File: src/rtl/sobel_pkg.sv
// Shared definitions for the Sobel stream controller.
// Holds the controller state encoding and the frame geometry helpers:
//   CM = IMAGE_DIM / PIXELS_PER_BEAT   beats per row
//   N  = IMAGE_DIM * CM                beats per frame
//   D  = CM + PIPE_LAT                 advances from input beat to result
// Counters are sized so that they can hold N + D without wrapping.
package sobel_pkg;

    typedef enum logic [1:0] {
        ST_IDLE  = 2'd0,
        ST_FEED  = 2'd1,
        ST_FLUSH = 2'd2,
        ST_DONE  = 2'd3
    } state_t;

    function automatic int unsigned calc_cm(input int unsigned dim, input int unsigned ppb);
        return dim / ppb;
    endfunction

    function automatic int unsigned calc_n(input int unsigned dim, input int unsigned ppb);
        return dim * calc_cm(dim, ppb);
    endfunction

    function automatic int unsigned calc_d(input int unsigned dim, input int unsigned ppb,
                                           input int unsigned lat);
        return calc_cm(dim, ppb) + lat;
    endfunction

    function automatic int unsigned cnt_width(input int unsigned n, input int unsigned d);
        return $clog2(n + d + 1);
    endfunction

    // Geometry for the default build (16 px/beat, 512x512, 24-stage pipe).
    localparam int unsigned DEF_PPB = 16;
    localparam int unsigned DEF_DIM = 512;
    localparam int unsigned DEF_LAT = 24;
    localparam int unsigned CM      = calc_cm(DEF_DIM, DEF_PPB);
    localparam int unsigned N       = calc_n(DEF_DIM, DEF_PPB);
    localparam int unsigned D       = calc_d(DEF_DIM, DEF_PPB, DEF_LAT);

endpackage

File: src/rtl/frame_counter.sv
// Up-counter with synchronous clear and enable, plus a terminal-count flag.
// Ports:
//   clk, areset  clock and asynchronous active-high reset
//   clr          synchronous clear (wins over en)
//   en           increment enable
//   count        current value
//   tc           high while count == TERMINAL
module frame_counter #(
    parameter int unsigned WIDTH    = 8,
    parameter int unsigned TERMINAL = 255
) (
    input  logic             clk,
    input  logic             areset,
    input  logic             clr,
    input  logic             en,
    output logic [WIDTH-1:0] count,
    output logic             tc
);

    always_ff @(posedge clk or posedge areset) begin
        if (areset) begin
            count <= '0;
        end else if (clr) begin
            count <= '0;
        end else if (en) begin
            count <= count + WIDTH'(1);
        end
    end

    assign tc = (count == WIDTH'(TERMINAL));

endmodule

File: src/rtl/sobel_stream_ctrl.sv
// Stream controller wrapped around a Sobel filter datapath.
// Accepts one frame of N input beats, feeds them into the datapath, then
// injects zero beats to drain the row delay and pipeline, and emits exactly
// N output beats with first/last markers.
// Ports:
//   clk, areset                 clock, asynchronous active-high reset
//   s_data/s_valid/s_ready/s_last   input pixel stream
//   m_data/m_valid/m_ready/m_last/m_user  output stream (m_user = first beat)
//   dp_inp_frame/dp_out_frame   datapath input beat / datapath result
//   dp_stall                    freezes the datapath when no advance
//   dp_aresetn                  synchronous active-low datapath reset
//   busy/frame_done/len_err     status: not idle / end pulse / sticky framing error
module sobel_stream_ctrl
    import sobel_pkg::*;
#(
    parameter int unsigned PIXELS_PER_BEAT = 16,
    parameter int unsigned IMAGE_DIM       = 512,
    parameter int unsigned PIPE_LAT        = 24
) (
    input  logic                         clk,
    input  logic                         areset,
    input  logic [8*PIXELS_PER_BEAT-1:0] s_data,
    input  logic                         s_valid,
    output logic                         s_ready,
    input  logic                         s_last,
    output logic [8*PIXELS_PER_BEAT-1:0] m_data,
    output logic                         m_valid,
    input  logic                         m_ready,
    output logic                         m_last,
    output logic                         m_user,
    output logic [8*PIXELS_PER_BEAT-1:0] dp_inp_frame,
    input  logic [8*PIXELS_PER_BEAT-1:0] dp_out_frame,
    output logic                         dp_stall,
    output logic                         dp_aresetn,
    output logic                         busy,
    output logic                         frame_done,
    output logic                         len_err
);

    localparam int unsigned FRAME_BEATS = calc_n(IMAGE_DIM, PIXELS_PER_BEAT);
    localparam int unsigned FILL_DEPTH  = calc_d(IMAGE_DIM, PIXELS_PER_BEAT, PIPE_LAT);
    localparam int unsigned CW          = cnt_width(FRAME_BEATS, FILL_DEPTH);

    localparam logic [CW-1:0] LAST_IDX = CW'(FRAME_BEATS - 1);
    localparam logic [CW-1:0] PIPE_D   = CW'(FILL_DEPTH);

    state_t        state;
    logic          dst_ok;
    logic          adv;
    logic          consume;
    logic          out_hs;
    logic          cnt_clr;
    logic [CW-1:0] in_cnt;
    logic [CW-1:0] adv_cnt;
    logic [CW-1:0] out_cnt;
    logic          in_tc;
    logic          adv_tc;
    logic          out_tc;

    always_comb begin
        dst_ok       = ~m_valid | m_ready;
        // Once adv_cnt hits N+D the last result is already presented; FLUSH
        // stops advancing and only waits for that beat to be accepted.
        adv          = dst_ok & (((state == ST_FEED) & s_valid) |
                                 ((state == ST_FLUSH) & ~adv_tc));
        s_ready      = (state == ST_FEED) & dst_ok;
        consume      = s_valid & s_ready;
        out_hs       = m_valid & m_ready;
        cnt_clr      = (state == ST_IDLE);
        dp_stall     = ~adv;
        dp_aresetn   = (state == ST_FEED) | (state == ST_FLUSH);
        dp_inp_frame = (state == ST_FEED) ? s_data : '0;
        m_data       = dp_out_frame;
        // Markers are qualified by m_valid so they read 0 when nothing is presented.
        m_user       = m_valid & (out_cnt == '0);
        m_last       = m_valid & out_tc;
        busy         = (state != ST_IDLE);
        frame_done   = (state == ST_DONE);
    end

    frame_counter #(.WIDTH(CW), .TERMINAL(FRAME_BEATS - 1)) u_in_cnt (
        .clk    (clk),
        .areset (areset),
        .clr    (cnt_clr),
        .en     (consume),
        .count  (in_cnt),
        .tc     (in_tc)
    );

    frame_counter #(.WIDTH(CW), .TERMINAL(FRAME_BEATS + FILL_DEPTH)) u_adv_cnt (
        .clk    (clk),
        .areset (areset),
        .clr    (cnt_clr),
        .en     (adv),
        .count  (adv_cnt),
        .tc     (adv_tc)
    );

    frame_counter #(.WIDTH(CW), .TERMINAL(FRAME_BEATS - 1)) u_out_cnt (
        .clk    (clk),
        .areset (areset),
        .clr    (cnt_clr),
        .en     (out_hs),
        .count  (out_cnt),
        .tc     (out_tc)
    );

    always_ff @(posedge clk or posedge areset) begin
        if (areset) begin
            state   <= ST_IDLE;
            m_valid <= 1'b0;
            len_err <= 1'b0;
        end else begin
            case (state)
                ST_IDLE:  if (s_valid) state <= ST_FEED;
                ST_FEED:  if (consume && in_tc) state <= ST_FLUSH;
                ST_FLUSH: if (out_hs && out_tc) state <= ST_DONE;
                ST_DONE:  state <= ST_IDLE;
            endcase

            // adv_cnt + 1 > D, written without widening the counter.
            if (adv) begin
                m_valid <= (adv_cnt >= PIPE_D);
            end else if (m_ready) begin
                m_valid <= 1'b0;
            end

            if (consume && (s_last != (in_cnt == LAST_IDX))) begin
                len_err <= 1'b1;
            end
        end
    end

endmodule

File: config.mk
export PLATFORM = ihp-sg13g2
export DESIGN_NAME = sobel_stream_ctrl
export DESIGN_NICKNAME = d
export VERILOG_FILES = /design/src/rtl/sobel_pkg.sv /design/src/rtl/frame_counter.sv /design/src/rtl/sobel_stream_ctrl.sv
export SDC_FILE = /design/constraint.sdc
export NUM_CORES = 1
export LEC_CHECK = 0
export BUFFER_PORTS_ARGS = -buffer_cell sg13g2_buf_2
export CAP_MARGIN = 0
export CORE_AREA = 18 18 161 164
export CTS_CLUSTER_SIZE = 7
export DETAILED_ROUTE_END_ITERATION = 12
export DIE_AREA = 0 0 179 182
export MAX_ROUTING_LAYER = Metal4
export PLACE_DENSITY_LB_ADDON = 0.2
export SKIP_CTS_REPAIR_TIMING = 1
export SYNTH_ARGS = -nofsm -noshare
export SYNTH_HDL_FRONTEND = slang
export SYNTH_SLANG_ARGS = --single-unit
File: constraint.sdc
create_clock -name clk -period 2.7 [get_ports clk]
set_input_delay 0.135 -clock clk [delete_from_list [all_inputs] [get_ports clk]]
set_output_delay 0.135 -clock clk [all_outputs]
set_load 0.01 [all_outputs]
==> results of run 1 <==
[final cells by class]
type / count / area [µm²]
clock inverters: 7 / 38.1
multi-input cells: 336 / 3260
flip-flops and latches: 49 / 2400
clock buffers: 9 / 212
repair buffers: 304 / 2690
inverters: 10 / 54.4
fillers: 1345 / 11800
[layout by cell type (no fill, tap or decap)]
master	instances
a22oi_1	3
a21oi_1	2
inv_1	17
and4_1	2
nor3_1	12
or2_2	1
nand3_1	19
nor2b_1	3
mux2_2	1
nor4_2	1
buf_8	9
or4_1	1
a221oi_1	1
nand2_1	18
and3_1	2
nand4_1	11
xnor2_1	15
nor4_1	10
nand3b_1	2
buf_1	35
a21o_1	3
dfrbpq_1	49
and2_2	1
or2_1	1
o21ai_1	9
and2_1	137
nor3_2	2
nand2b_1	5
xor2_1	23
nor2_1	51
buf_2	269
[power by group through the flow]
stage / Clock, mW / Combinational, mW / Sequential [mW]
after CTS: 0.455 / 0.377 / 1.17
final: 0.449 / 0.376 / 1.17
after floorplan: 0 / 0.271 / 1.16
after global placement: 0 / 0.373 / 1.18
after global routing: 0.484 / 0.411 / 1.18
after detailed placement: 0 / 0.375 / 1.18
[worst register-to-register path: stages, from the launching register on]
cell      delay (ns)
dfrbpq_1        0.17
buf_1           0.14
nor2b_1         0.15
nor3_2          0.20
buf_1           0.18
buf_1           0.18
and3_1          0.16
nor3_1          0.05
or2_1           0.11
[registers in the layout, summed over array words and instances (netlist names)]
name	flops
state	2
m_valid	1
u_adv_cnt.count	15
len_err	1
u_in_cnt.count	15
u_out_cnt.count	15
[kinds of logic (layout without fill, tap and decap cells)]
family	Yosys count	in the layout	share of synthesized area [%]
xor gates and xnor gates	38	38	7.95
muxes	1	1	0.288
DFF	49	49	34.6
buffers and inverters	168	330	18.4
AOI/OAI and AO/OA	18	18	2.66
and+or+nand+nor	279	279	36.1
[per-layer routing]
layer | track usage (%) | routed length (µm) | vias to the layer above
Metal4 | 1.29 | 832 | 0
Metal2 | 20.5 | 11500 | 1977
Metal5 | - | 0 | -
Metal3 | 24.7 | 17600 | 151
Metal1 | - | - | 1979
[final timing paths]
check                                      from                             end  slack (ns)  depth (start not counted)
max in group asynchronous                areset   u_in_cnt.count[1]$_DFFE_PP0P_        1.84                          4
setup / recovery           state[0]$_DFFE_PP0P_                dp_inp_frame[45]        0.93                          8
min in group asynchronous                areset  u_out_cnt.count[2]$_DFFE_PP0P_        0.29                          2
hold reg to reg             len_err$_DFFE_PP0P_             len_err$_DFFE_PP0P_        0.30                          1
hold / removal                          m_ready             m_valid$_DFFE_PP0P_        0.24                          3
setup reg to reg            m_valid$_DFFE_PP0P_            state[0]$_DFFE_PP0P_        1.24                          8
[stage by stage]
| step | setup WS (ns) | hold WS [ns] | cell area [µm²] | power [mW] | cells |
|---|---|---|---|---|---|
| floorplan | 1.50 | 0.273 | 6940 | 1.43 | 553 |
| global placement | 1.26 | 0.270 | 8410 | 1.55 | 699 |
| detailed placement | 1.15 | 0.270 | 8410 | 1.56 | 699 |
| CTS | 0.953 | 0.224 | 8660 | 2.00 | 715 |
| global route | 0.784 | 0.237 | 8660 | 2.08 | 715 |
| finish | 0.930 | 0.238 | 8660 | 2.00 | 715 |
==> summary.md, run 1 <==
| Metric | Value |
|---|---|
| GRT Util Overall | `between 15 and 20%` |
| Slew HR | `between 80% and 90%` |
| Clk sinks | `a little under 50` |
| Antenna cell count | `0` |
| Register share of total power | `approximately 60%` |
| Final slew viol count | `0` |
| Routed Antenna Nets | `0` |
| Switching Share | `a little over a fifth` |
| Vias in the first global route | `around 4400` |
| Placeable Area | `20500 µm²` |
| Tmin final | `around 1.8 ns` |
| Syn Area/Cell | `between 10 and 15 µm²` |
| Initial antenna violation count | `0` |
| YS warnings | `1` |
| Post-Syn Nets | `~810` |
| Dpl hpwl | `between 20 and 30 mm` |
| Top delay family on crit path | `buffers and inverters` |
| CP Buf/Inv Count | `6` |
| Die X | `around 180 µm` |
| Top cell type by total area after synthesis | `dfrbpq_1` |
| Setup Crit Path Kind | `flop to primary output` |
| Max_cap viols | `0` |
| P_int | `roughly 1.6 mW` |
| Number of I/O port buffers | `approximately 270` |
| Total CTS buffers | `9` |
| PwrDens | `231 nW/µm²` |
| Worst-Margin Slew | `around 0.38 ns` |
| Tap cells | `0` |
| Core Rows | `38` |
| Most frequent cell after synthesis | `buf_1` |
| Via-to-Cell Ratio | `~5.7` |
| Crit. End Element | `primary output` |
| Crit-path slowest cell | `nor2_1` |
| Seq/Total Area, Yosys | `34.6%` |
| Wirelength per Cell | `roughly 42 µm` |
| CP Max Fanout | `8` |
| Gate power share | `18.8%` |
| Synth Register Bits | `49` |
| Tcrit/Tclk final | `around 66%` |
| H-tree depth | `3` |
| Max-fanout violation count | `0` |
| Pleak | `783 nW` |
| Ports | `~530` |
| DRT iter0 DRCs | `~290` |
| Net switching power | `approximately 0.43 mW` |
| CP dominant cell by count | `buf_1` |
| First-pass GRT wire length | `around 40 mm` |
| Setup TNS | `0 ns` |
| Die Span Y | `between 150 and 200 µm` |
| Top FF cell, synth | `dfrbpq_1` |
| Skew-Pair Late Insertion Delay | `~0.18 ns` |
| Post-synth top area share | `34.6%` |
| DRT Pass-1 Iters | `4` |
| Post-synthesis cell type count | `32` |
| Layout cell share with drive strength beyond 1 | `between 30% and 40%` |
| CTS tree | `built` |
| RSZ-0062 raised after global routing | `no` |
| Maximum vdd ir drop | `~0.0022 V` |
| Mapped Area | `6940 µm²` |
| Initial Util | `approximately 34%` |
| Die area | `roughly 33000 µm²` |
| Final Util | `around 42%` |
| DRT Wirelength | `approximately 30 mm` |
| Largest net degree at the start of global routing | `9` |
| Largest stage delay, worst path | `0.31 ns` |
| Worst hold path type | `input pin to flop` |
| Clock Power Share | `22.5%` |
| Reg clk slew, reported paths | `0.03 ns` |
| Worst Path Arrival | `roughly 1.6 ns` |
| Syn Inst Count | `between 500 and 600` |
| Clock Path Buffers | `2` |
| Final Hold Viols | `0` |
| Clk root buf | `buf_8` |
| Vias | `4107` |
| Placer Congestion | `around 0.81` |
| Critical Path RT | `around 2.6 ns` |
| # setup viols final | `0` |
| Layout area overhead | `24.8%` |
| Clk_skew | `just over 0.004 ns` |
| Post-synth top cells | `buf_1, and2_1, nor2_1, dfrbpq_1, xor2_1` |
| Worst path cell trace | `inv_1, nor2_1, buf_1, buf_1, buf_1, buf_1, and2_1, buf_2` |
| Grt ovf | `0` |
| Status | `finished clean` |
| Max Clk Rate | `0.565 GHz` |
| Post-route DRC | `0` |
| Type of origin of the critical path | `flop` |
| Largest cells by area after synthesis | `dfrbpq_1, and2_1, buf_1, nor2_1, xor2_1` |
| Fin nets | `between 900 and 1000` |
(Power assumes the default switching activity.)
==> inputs of run 2 (changes only) <==
--- a/config.mk
+++ b/config.mk
@@ -7,10 +7,9 @@
 export LEC_CHECK = 0
 export BUFFER_PORTS_ARGS = -buffer_cell sg13g2_buf_2
 export CAP_MARGIN = 0
-export CORE_AREA = 18 18 161 164
+export CORE_UTILIZATION = 33
 export CTS_CLUSTER_SIZE = 7
 export DETAILED_ROUTE_END_ITERATION = 12
-export DIE_AREA = 0 0 179 182
 export MAX_ROUTING_LAYER = Metal4
 export PLACE_DENSITY_LB_ADDON = 0.2
 export SKIP_CTS_REPAIR_TIMING = 1
==> constraint.sdc (replaced) <==
create_clock -name clk -period 1.4 [get_ports clk]
set_input_delay 0.07 -clock clk [delete_from_list [all_inputs] [get_ports clk]]
set_output_delay 0.07 -clock clk [all_outputs]
set_load 0.01 [all_outputs]
==> summary.md, run 2 (same netlist as run 1, synthesis figures left out) <==
| Metric | Value |
|---|---|
| Placer Congestion | `0.819 (+0.78%)` |
| Tmin final | `1.26 ns` |
| Vias in the first global route | `4422 (-0.16%)` |
| First-pass GRT wire length | `39.6 mm (about the same)` |
| DRT Pass-1 Iters | `5 (+1)` |
| Layout cell share with drive strength beyond 1 | `40.4% (+0.66 points)` |
| CP dominant cell by count | `buf_1` |
| Skew-Pair Late Insertion Delay | `0.18 ns (about the same)` |
| Total CTS buffers | `9 (unchanged)` |
| Die Span Y | `180 µm (-1.1%)` |
| Number of I/O port buffers | `269 (unchanged)` |
| Largest net degree at the start of global routing | `9 (unchanged)` |
| Max-fanout violation count | `0 (unchanged)` |
| Metal4 GRT Util | `0.633% (-0.65 points)` |
| Most common cell after layout, fill and taps aside | `buf_2` |
| Crit path launch | `state[0]$_DFFE_PP0P_` |
| Multi-input gate area | `3270 µm² (+0.22%)` |
| Worst path cell trace | `inv_1, nor2_1, buf_8, buf_1, buf_1, and2_1, buf_2` |
| Via-to-Cell Ratio | `5.68 (-1.1%)` |
| Initial antenna violation count | `0 (unchanged)` |
| Clk root buf | `buf_8` |
| Die area | `32400 µm² (-0.50%)` |
| Post-DP Area | `8540 µm² (+1.6%)` |
| CTS tree | `built` |
| Antenna cell count | `0 (unchanged)` |
| Tap cells | `0 (unchanged)` |
| Largest registers | `u_adv_cnt.count (15), u_in_cnt.count (15), u_out_cnt.count (15)` |
| Worst Path Arrival | `1.19 ns (-0.45 ns)` |
| H-tree depth | `3 (unchanged)` |
| Max Clk Rate | `between 0.7 and 0.8 GHz` |
| PwrDens | `440 nW/µm² (+91%)` |
| Clock Power Share | `22.0% (-0.5 points)` |
| Worst-Margin Slew | `0.339 ns (-0.0426 ns)` |
| RSZ-0062 raised after global routing | `no` |
| Critical Path RT | `1.33 ns (-1.24 ns)` |
| CP Max Fanout | `8 (unchanged)` |
| Metal2 Usage GRT | `23.5% (+3.0 points)` |
| Grt ovf | `0 (unchanged)` |
| Status | `finished clean` |
| Type of origin of the critical path | `flop` |
| Hold wc startpoint | `dp_out_frame[106]` |
| Fin nets | `984 (+1.3%)` |
| Filler cells | `1338 (-0.52%)` |
| Post-route cell area | `8810 µm² (+1.7%)` |
| Worst hold path type | `input pin to primary output` |
| GRT Util Overall | `16.1% (-0.12 points)` |
| Reg clk slew, reported paths | `0.03 ns (about the same)` |
| Gate power share | `19.3% (+0.5 points)` |
| Slew HR | `86.5% (+1.7 points)` |
| Pleak | `795 nW (+1.6%)` |
| Switching Share | `22.0% (+0.26 points)` |
| Tcrit/Tclk final | `approximately nine tenths` |
| Initial Util | `33.4% (-0.45 points)` |
| DRT iter0 DRCs | `203 (-29%)` |
| Crit. End Element | `primary output` |
| Final slew viol count | `0 (unchanged)` |
| Max_cap viols | `0 (unchanged)` |
| WHS | `0.140 ns (-0.0975 ns)` |
| Final Hold Viols | `0 (unchanged)` |
| Ports | `526 (unchanged)` |
| Most frequent cells in the layout | `buf_2, and2_1, nor2_1` |
| Clk sinks | `49 (unchanged)` |
| Clock Path Buffers | `2 (unchanged)` |
| Final Util | `42.4% (+0.15 points)` |
| Dpl hpwl | `25.9 mm (-2.8%)` |
| Clk_skew | `0.00414 ns (+0.0000638 ns)` |
| Reg area | `2400 µm² (unchanged)` |
| Crit-path slowest cell | `dfrbpq_1` |
| Setup Crit Path Kind | `flop to primary output` |
| Setup TNS | `0 ns (unchanged)` |
| Top Usage Layer GRT | `Metal2` |
| Net switching power | `0.852 mW (+96%)` |
| Grt Metal3 use | `22.1% (-2.5 points)` |
| Vias | `4135 (+0.68%)` |
| Layout area overhead | `26.9%` |
| Placeable Area | `20800 µm² (+1.3%)` |
| Maximum vdd ir drop | `0.00953 V (+340%)` |
| Register share of total power | `58.6% (about the same)` |
| Worst r2r src | `u_out_cnt.count[0]$_DFFE_PP0P_` |
| Routed Antenna Nets | `0 (unchanged)` |
| Die X | `180 µm (+0.58%)` |
| Core Rows | `38 (unchanged)` |
| P_int | `3.02 mW (+93%)` |
| # setup viols final | `0 (unchanged)` |
| DRT Wirelength | `28.9 mm (-3.3%)` |
| Largest stage delay, worst path | `0.23 ns (-0.08 ns)` |
| Post-route DRC | `0 (unchanged)` |
| Wirelength per Cell | `39.7 µm (-5.0%)` |
## run 2: cell types whose count changed in the layout (fill, tap and decap cells not counted), sizes merged
cell  before  now
buf      313  326
## run 2: worst paths after layout
check / to / slack, ns / depth (start not counted)
max: dp_inp_frame[66] / 0.14 / 7
min: m_data[106] / 0.14 / 0
max reg2reg: u_out_cnt.count[13]$_DFFE_PP0P_ / 0.15 / 5
min reg2reg: len_err$_DFFE_PP0P_ / 0.30 / 1
max in group asynchronous: u_in_cnt.count[13]$_DFFE_PP0P_ / 0.72 / 4
min in group asynchronous: u_out_cnt.count[9]$_DFFE_PP0P_ / 0.25 / 2
## run 2: final cells by class
| type | count | area share (%) |
|---|---|---|
| timing repair buffer | 317 | 32.2 |
| clock buffer | 9 | 2.41 |
| clock inverter | 7 | 0.433 |
| sequential | 49 | 27.3 |
| inverter | 10 | 0.618 |
| multi-input combinational | 336 | 37.1 |
## run 2: worst max-delay path: cells and delay by family (launching register included)
family | cells | cell delay (ns)
buf+inv | 5 | 0.56
flops | 1 | 0.23
simple gates | 2 | 0.23
## run 2: metrics by stage
stage               total power [mW]  worst slack, ns  std cells
floorplan                       2.77            0.265        553
global placement                3.02            0.219        711
detailed placement              3.03            0.136        711
CTS                             3.89           0.0415        727
global route                    4.05           0.0165        728
finish                          3.87            0.140        728
## run 2: power groups by stage
stage	logic [mW]	clock network, mW	registers, mW
after global placement	0.741	0	2.27
after detailed placement	0.748	0	2.28
final	0.748	0.853	2.27
after floorplan	0.523	0	2.24
after global routing	0.820	0.935	2.29
after CTS	0.752	0.874	2.27
## run 2: per-layer routing
metal / up-vias / wire, µm
Metal4: 0 / 591
Metal1: 2010 / -
Metal3: 112 / 15500
Metal5: - / 0
Metal2: 2013 / 12800
==> inputs of run 3 (changes only) <==
--- a/config.mk
+++ b/config.mk
@@ -7,7 +7,9 @@
 export LEC_CHECK = 0
 export BUFFER_PORTS_ARGS = -buffer_cell sg13g2_buf_2
 export CAP_MARGIN = 0
-export CORE_UTILIZATION = 33
+export CORE_ASPECT_RATIO = 0.9
+export CORE_UTILIZATION = 34
+export CTS_BUF_LIST = sg13g2_buf_16
 export CTS_CLUSTER_SIZE = 7
 export DETAILED_ROUTE_END_ITERATION = 12
 export MAX_ROUTING_LAYER = Metal4
@@ -15,4 +17,5 @@
 export SKIP_CTS_REPAIR_TIMING = 1
 export SYNTH_ARGS = -nofsm -noshare
 export SYNTH_HDL_FRONTEND = slang
+export SYNTH_HIERARCHICAL = 1
 export SYNTH_SLANG_ARGS = --single-unit
==> summary.md, run 3 <==
| Metric | Value |
|---|---|
| CP Max Fanout | `8 (unchanged)` |
| Routed Antenna Nets | `0 (unchanged)` |
| Ports | `526 (unchanged)` |
| Initial Util | `35.1% (+1.6 points)` |
| Skew-Pair Late Insertion Delay | `0.16 ns (-0.02 ns)` |
| Post-synth top area share | `32.4% (-2.2 points)` |
| Vias in the first global route | `5030 (+14%)` |
| Tap cells | `0 (unchanged)` |
| Dpl hpwl | `28.0 mm (+8.3%)` |
| Worst R2R Path Depth | `10 (+5)` |
| Vias | `4866 (+18%)` |
| Switching Share | `29.8% (+7.8 points)` |
| Final WS setup | `0.0524 ns (-0.0876 ns)` |
| Clk_skew | `0.00348 ns (-0.000657 ns)` |
| Final Hold Viols | `0 (unchanged)` |
| Die Span Y | `175 µm (-2.8%)` |
| Core Rows | `36 (-5.3%)` |
| Worst r2r src | `u_adv_cnt/count[9]$_DFFE_PP0P_` |
| H-tree depth | `3 (unchanged)` |
| Max_cap viols | `0 (unchanged)` |
| Pre-CTS setup slack | `-0.00426 ns (-0.140 ns)` |
| Clock Power Share | `24.7% (+2.7 points)` |
| Register share of total power | `36.9% (-22 points)` |
| Top cell type by total area after synthesis | `dfrbpq_1` |
| Largest net degree at the start of global routing | `9 (unchanged)` |
| Net switching power | `1.69 mW (+99%)` |
| DRT iter0 DRCs | `284 (+40%)` |
| Max Clk Rate | `0.742 GHz (-6.5%)` |
| Filler cells | `1319 (-1.4%)` |
| DRT Wirelength | `32.0 mm (+11%)` |
| Number of I/O port buffers | `269 (unchanged)` |
| Worst-Margin Slew | `0.366 ns (+0.0271 ns)` |
| Most frequent cell after synthesis | `and2_1` |
| Via-to-Cell Ratio | `6.11 (+7.6%)` |
| Layout cell share with drive strength beyond 1 | `40.8% (+0.44 points)` |
| Fin nets | `1052 (+6.9%)` |
| # setup viols final | `0 (unchanged)` |
| Die area | `33300 µm² (+2.9%)` |
| Worst Path Arrival | `1.39 ns (+0.20 ns)` |
| Antenna cell count | `0 (unchanged)` |
| Worst hold path type | `input pin to primary output` |
| WHS | `0.140 ns (unchanged)` |
| Most common cell after layout, fill and taps aside | `buf_2` |
| Worst reg-to-reg setup slack | `0.05 ns (-0.10 ns)` |
| Largest cells by area after synthesis | `dfrbpq_1, and2_1, buf_1, mux2_1, nor2_1` |
| Post-synthesis cell type count | `31 (-3.1%)` |
| Seq/Total Area, Yosys | `32.4% (-2.2 points)` |
| Grt ovf | `0 (unchanged)` |
| Maximum vdd ir drop | `0.0109 V (+14%)` |
| P_int | `3.98 mW (+32%)` |
| Wirelength per Cell | `40.2 µm (+1.2%)` |
| Critical Path RT | `1.44 ns (+0.11 ns)` |
| Clock Path Buffers | `2 (unchanged)` |
| Pleak | `766 nW (-3.6%)` |
| Crit. End Element | `flop` |
| CTS tree | `built` |
| Syn Area/Cell | `12.6 µm² (+0.66%)` |
| Total CTS buffers | `9 (unchanged)` |
| Mapped Area | `7400 µm² (+6.7%)` |
| Max-fanout violation count | `0 (unchanged)` |
| Final slew viol count | `0 (unchanged)` |
| Tmin final | `1.35 ns (+0.0876 ns)` |
| Syn Inst Count | `586 (+6.0%)` |
| Gate power share | `38.3% (+19 points)` |
| Setup Crit Path Kind | `flop to flop` |
| Clk root buf | `buf_16` |
| Final Util | `46.5% (+4.1 points)` |
| RR Endpoint | `u_adv_cnt/count[8]$_DFFE_PP0P_` |
| Status | `finished clean` |
| DRT Pass-1 Iters | `4 (-1)` |
| Slew HR | `85.4% (-1.1 points)` |
| First-pass GRT wire length | `43.4 mm (+9.6%)` |
| Placeable Area | `21100 µm² (+1.7%)` |
| Placer Congestion | `0.928 (+13%)` |
| Type of origin of the critical path | `flop` |
| Synth Register Bits | `49 (unchanged)` |
| Post-Syn Nets | `847 (+4.1%)` |
| Clk sinks | `49 (unchanged)` |
| Post-route DRC | `0 (unchanged)` |
| YS warnings | `6 (+5)` |
| Hold wc startpoint | `dp_out_frame[104]` |
| Initial antenna violation count | `0 (unchanged)` |
| Post-synth top cells | `and2_1, buf_1, dfrbpq_1, nor2_1, mux2_1` |
| Hold Path End | `m_data[104]` |
| Layout area overhead | `32.6%` |
| Worst Hold Depth | `0 (unchanged)` |
| Largest registers | `u_adv_cnt/count (15), u_in_cnt/count (15), u_out_cnt/count (15)` |
| GRT Util Overall | `17.0% (+0.94 points)` |
| Tcrit/Tclk final | `96.3% (+6.3 points)` |
| RSZ-0062 raised after global routing | `yes` |
| Die X | `191 µm (+5.8%)` |
| PwrDens | `578 nW/µm² (+31%)` |
| Reg clk slew, reported paths | `0.02 ns (about the same)` |
| Most frequent cells in the layout | `buf_2, and2_1, buf_1` |
| Top FF cell, synth | `dfrbpq_1` |
[run 3: changes by cell type in the layout (fill, tap and decap cells not counted), sizes merged, moves of 7 or more]
cell,previous run,this run
nand3,19,12
buf,326,358
nor4,11,22
nor2b,3,18
inv,17,27
a21oi,2,11
or3,0,10
xnor2,15,3
xor2,23,9
mux2,1,23
[run 3: through the flow]
step | TNS (ns) | instances | power [mW] | area (µm²)
CTS | -2.20 | 790 | 5.65 | 9640
global route | -0.157 | 796 | 5.94 | 9820
detailed placement | -0.00581 | 774 | 4.23 | 9190
global placement | 0 | 774 | 4.21 | 9190
floorplan | 0 | 586 | 3.24 | 7410
finish | 0 | 796 | 5.67 | 9820
[run 3: cell type report]
class / count / area, µm² / share of cell area [%]
multi-input cells: 362 / 3720 / 37.9
flip-flops and latches: 49 / 2400 / 24.4
clock buffers: 9 / 408 / 4.16
clock inverters: 7 / 38.1 / 0.388
repair buffers: 349 / 3140 / 32.0
inverters: 20 / 109 / 1.11
[run 3: layer usage]
metal   routed length, µm  global-route usage [%]  up-vias
Metal1                  -                       -     2231
Metal2              17000                    31.0     2419
Metal3              13400                    18.5      216
Metal4               1550                    1.12        0
Metal5                  0                       -        -
[run 3: logic make-up after synthesis]
group / count (synthesis) / share of synthesized area [%]
AOI/OAI and AO/OA: 26 / 3.23
buffers and inverters: 175 / 18.1
and+or+nand+nor: 301 / 38.2
DFF: 49 / 32.4
muxes: 23 / 5.64
xor gates and xnor gates: 12 / 2.35
[run 3: worst max-delay path by stage]
stage / from / end / slack [ns] / cells after the start
floorplan: u_adv_cnt/count[3]$_DFFE_PP0P_ / u_adv_cnt/count[11]$_DFFE_PP0P_ / 0.002 / 9
detailed placement: u_adv_cnt/count[9]$_DFFE_PP0P_ / u_adv_cnt/count[10]$_DFFE_PP0P_ / -0.004 / 9
finish: u_adv_cnt/count[9]$_DFFE_PP0P_ / u_adv_cnt/count[8]$_DFFE_PP0P_ / 0.05 / 10
CTS: state[0]$_DFFE_PP0P_ / dp_inp_frame[12] / -0.13 / 8
global route: u_adv_cnt/count[9]$_DFFE_PP0P_ / u_adv_cnt/count[14]$_DFFE_PP0P_ / -0.03 / 9
global placement: u_adv_cnt/count[5]$_DFFE_PP0P_ / u_adv_cnt/count[9]$_DFFE_PP0P_ / 0.01 / 10
[run 3: worst max-delay path, stage by stage, from the launching register on]
cell      delay (ns)
dfrbpq_1        0.18
nand2b_1        0.08
nor4_2          0.04
and3_1          0.08
o21ai_1         0.10
and2_2          0.15
nand4_1         0.09
buf_4           0.14
buf_16          0.09
nor3_2          0.10
mux2_1          0.18
[run 3: power by group through the flow]
| stage | Sequential (mW) | Combinational [mW] | Clock [mW] |
|---|---|---|---|
| detailed placement | 2.11 | 2.11 | 0 |
| CTS | 2.10 | 2.12 | 1.42 |
| floorplan | 2.11 | 1.13 | 0 |
| finish | 2.10 | 2.17 | 1.40 |
| global route | 2.11 | 2.35 | 1.48 |
| global placement | 2.11 | 2.10 | 0 |
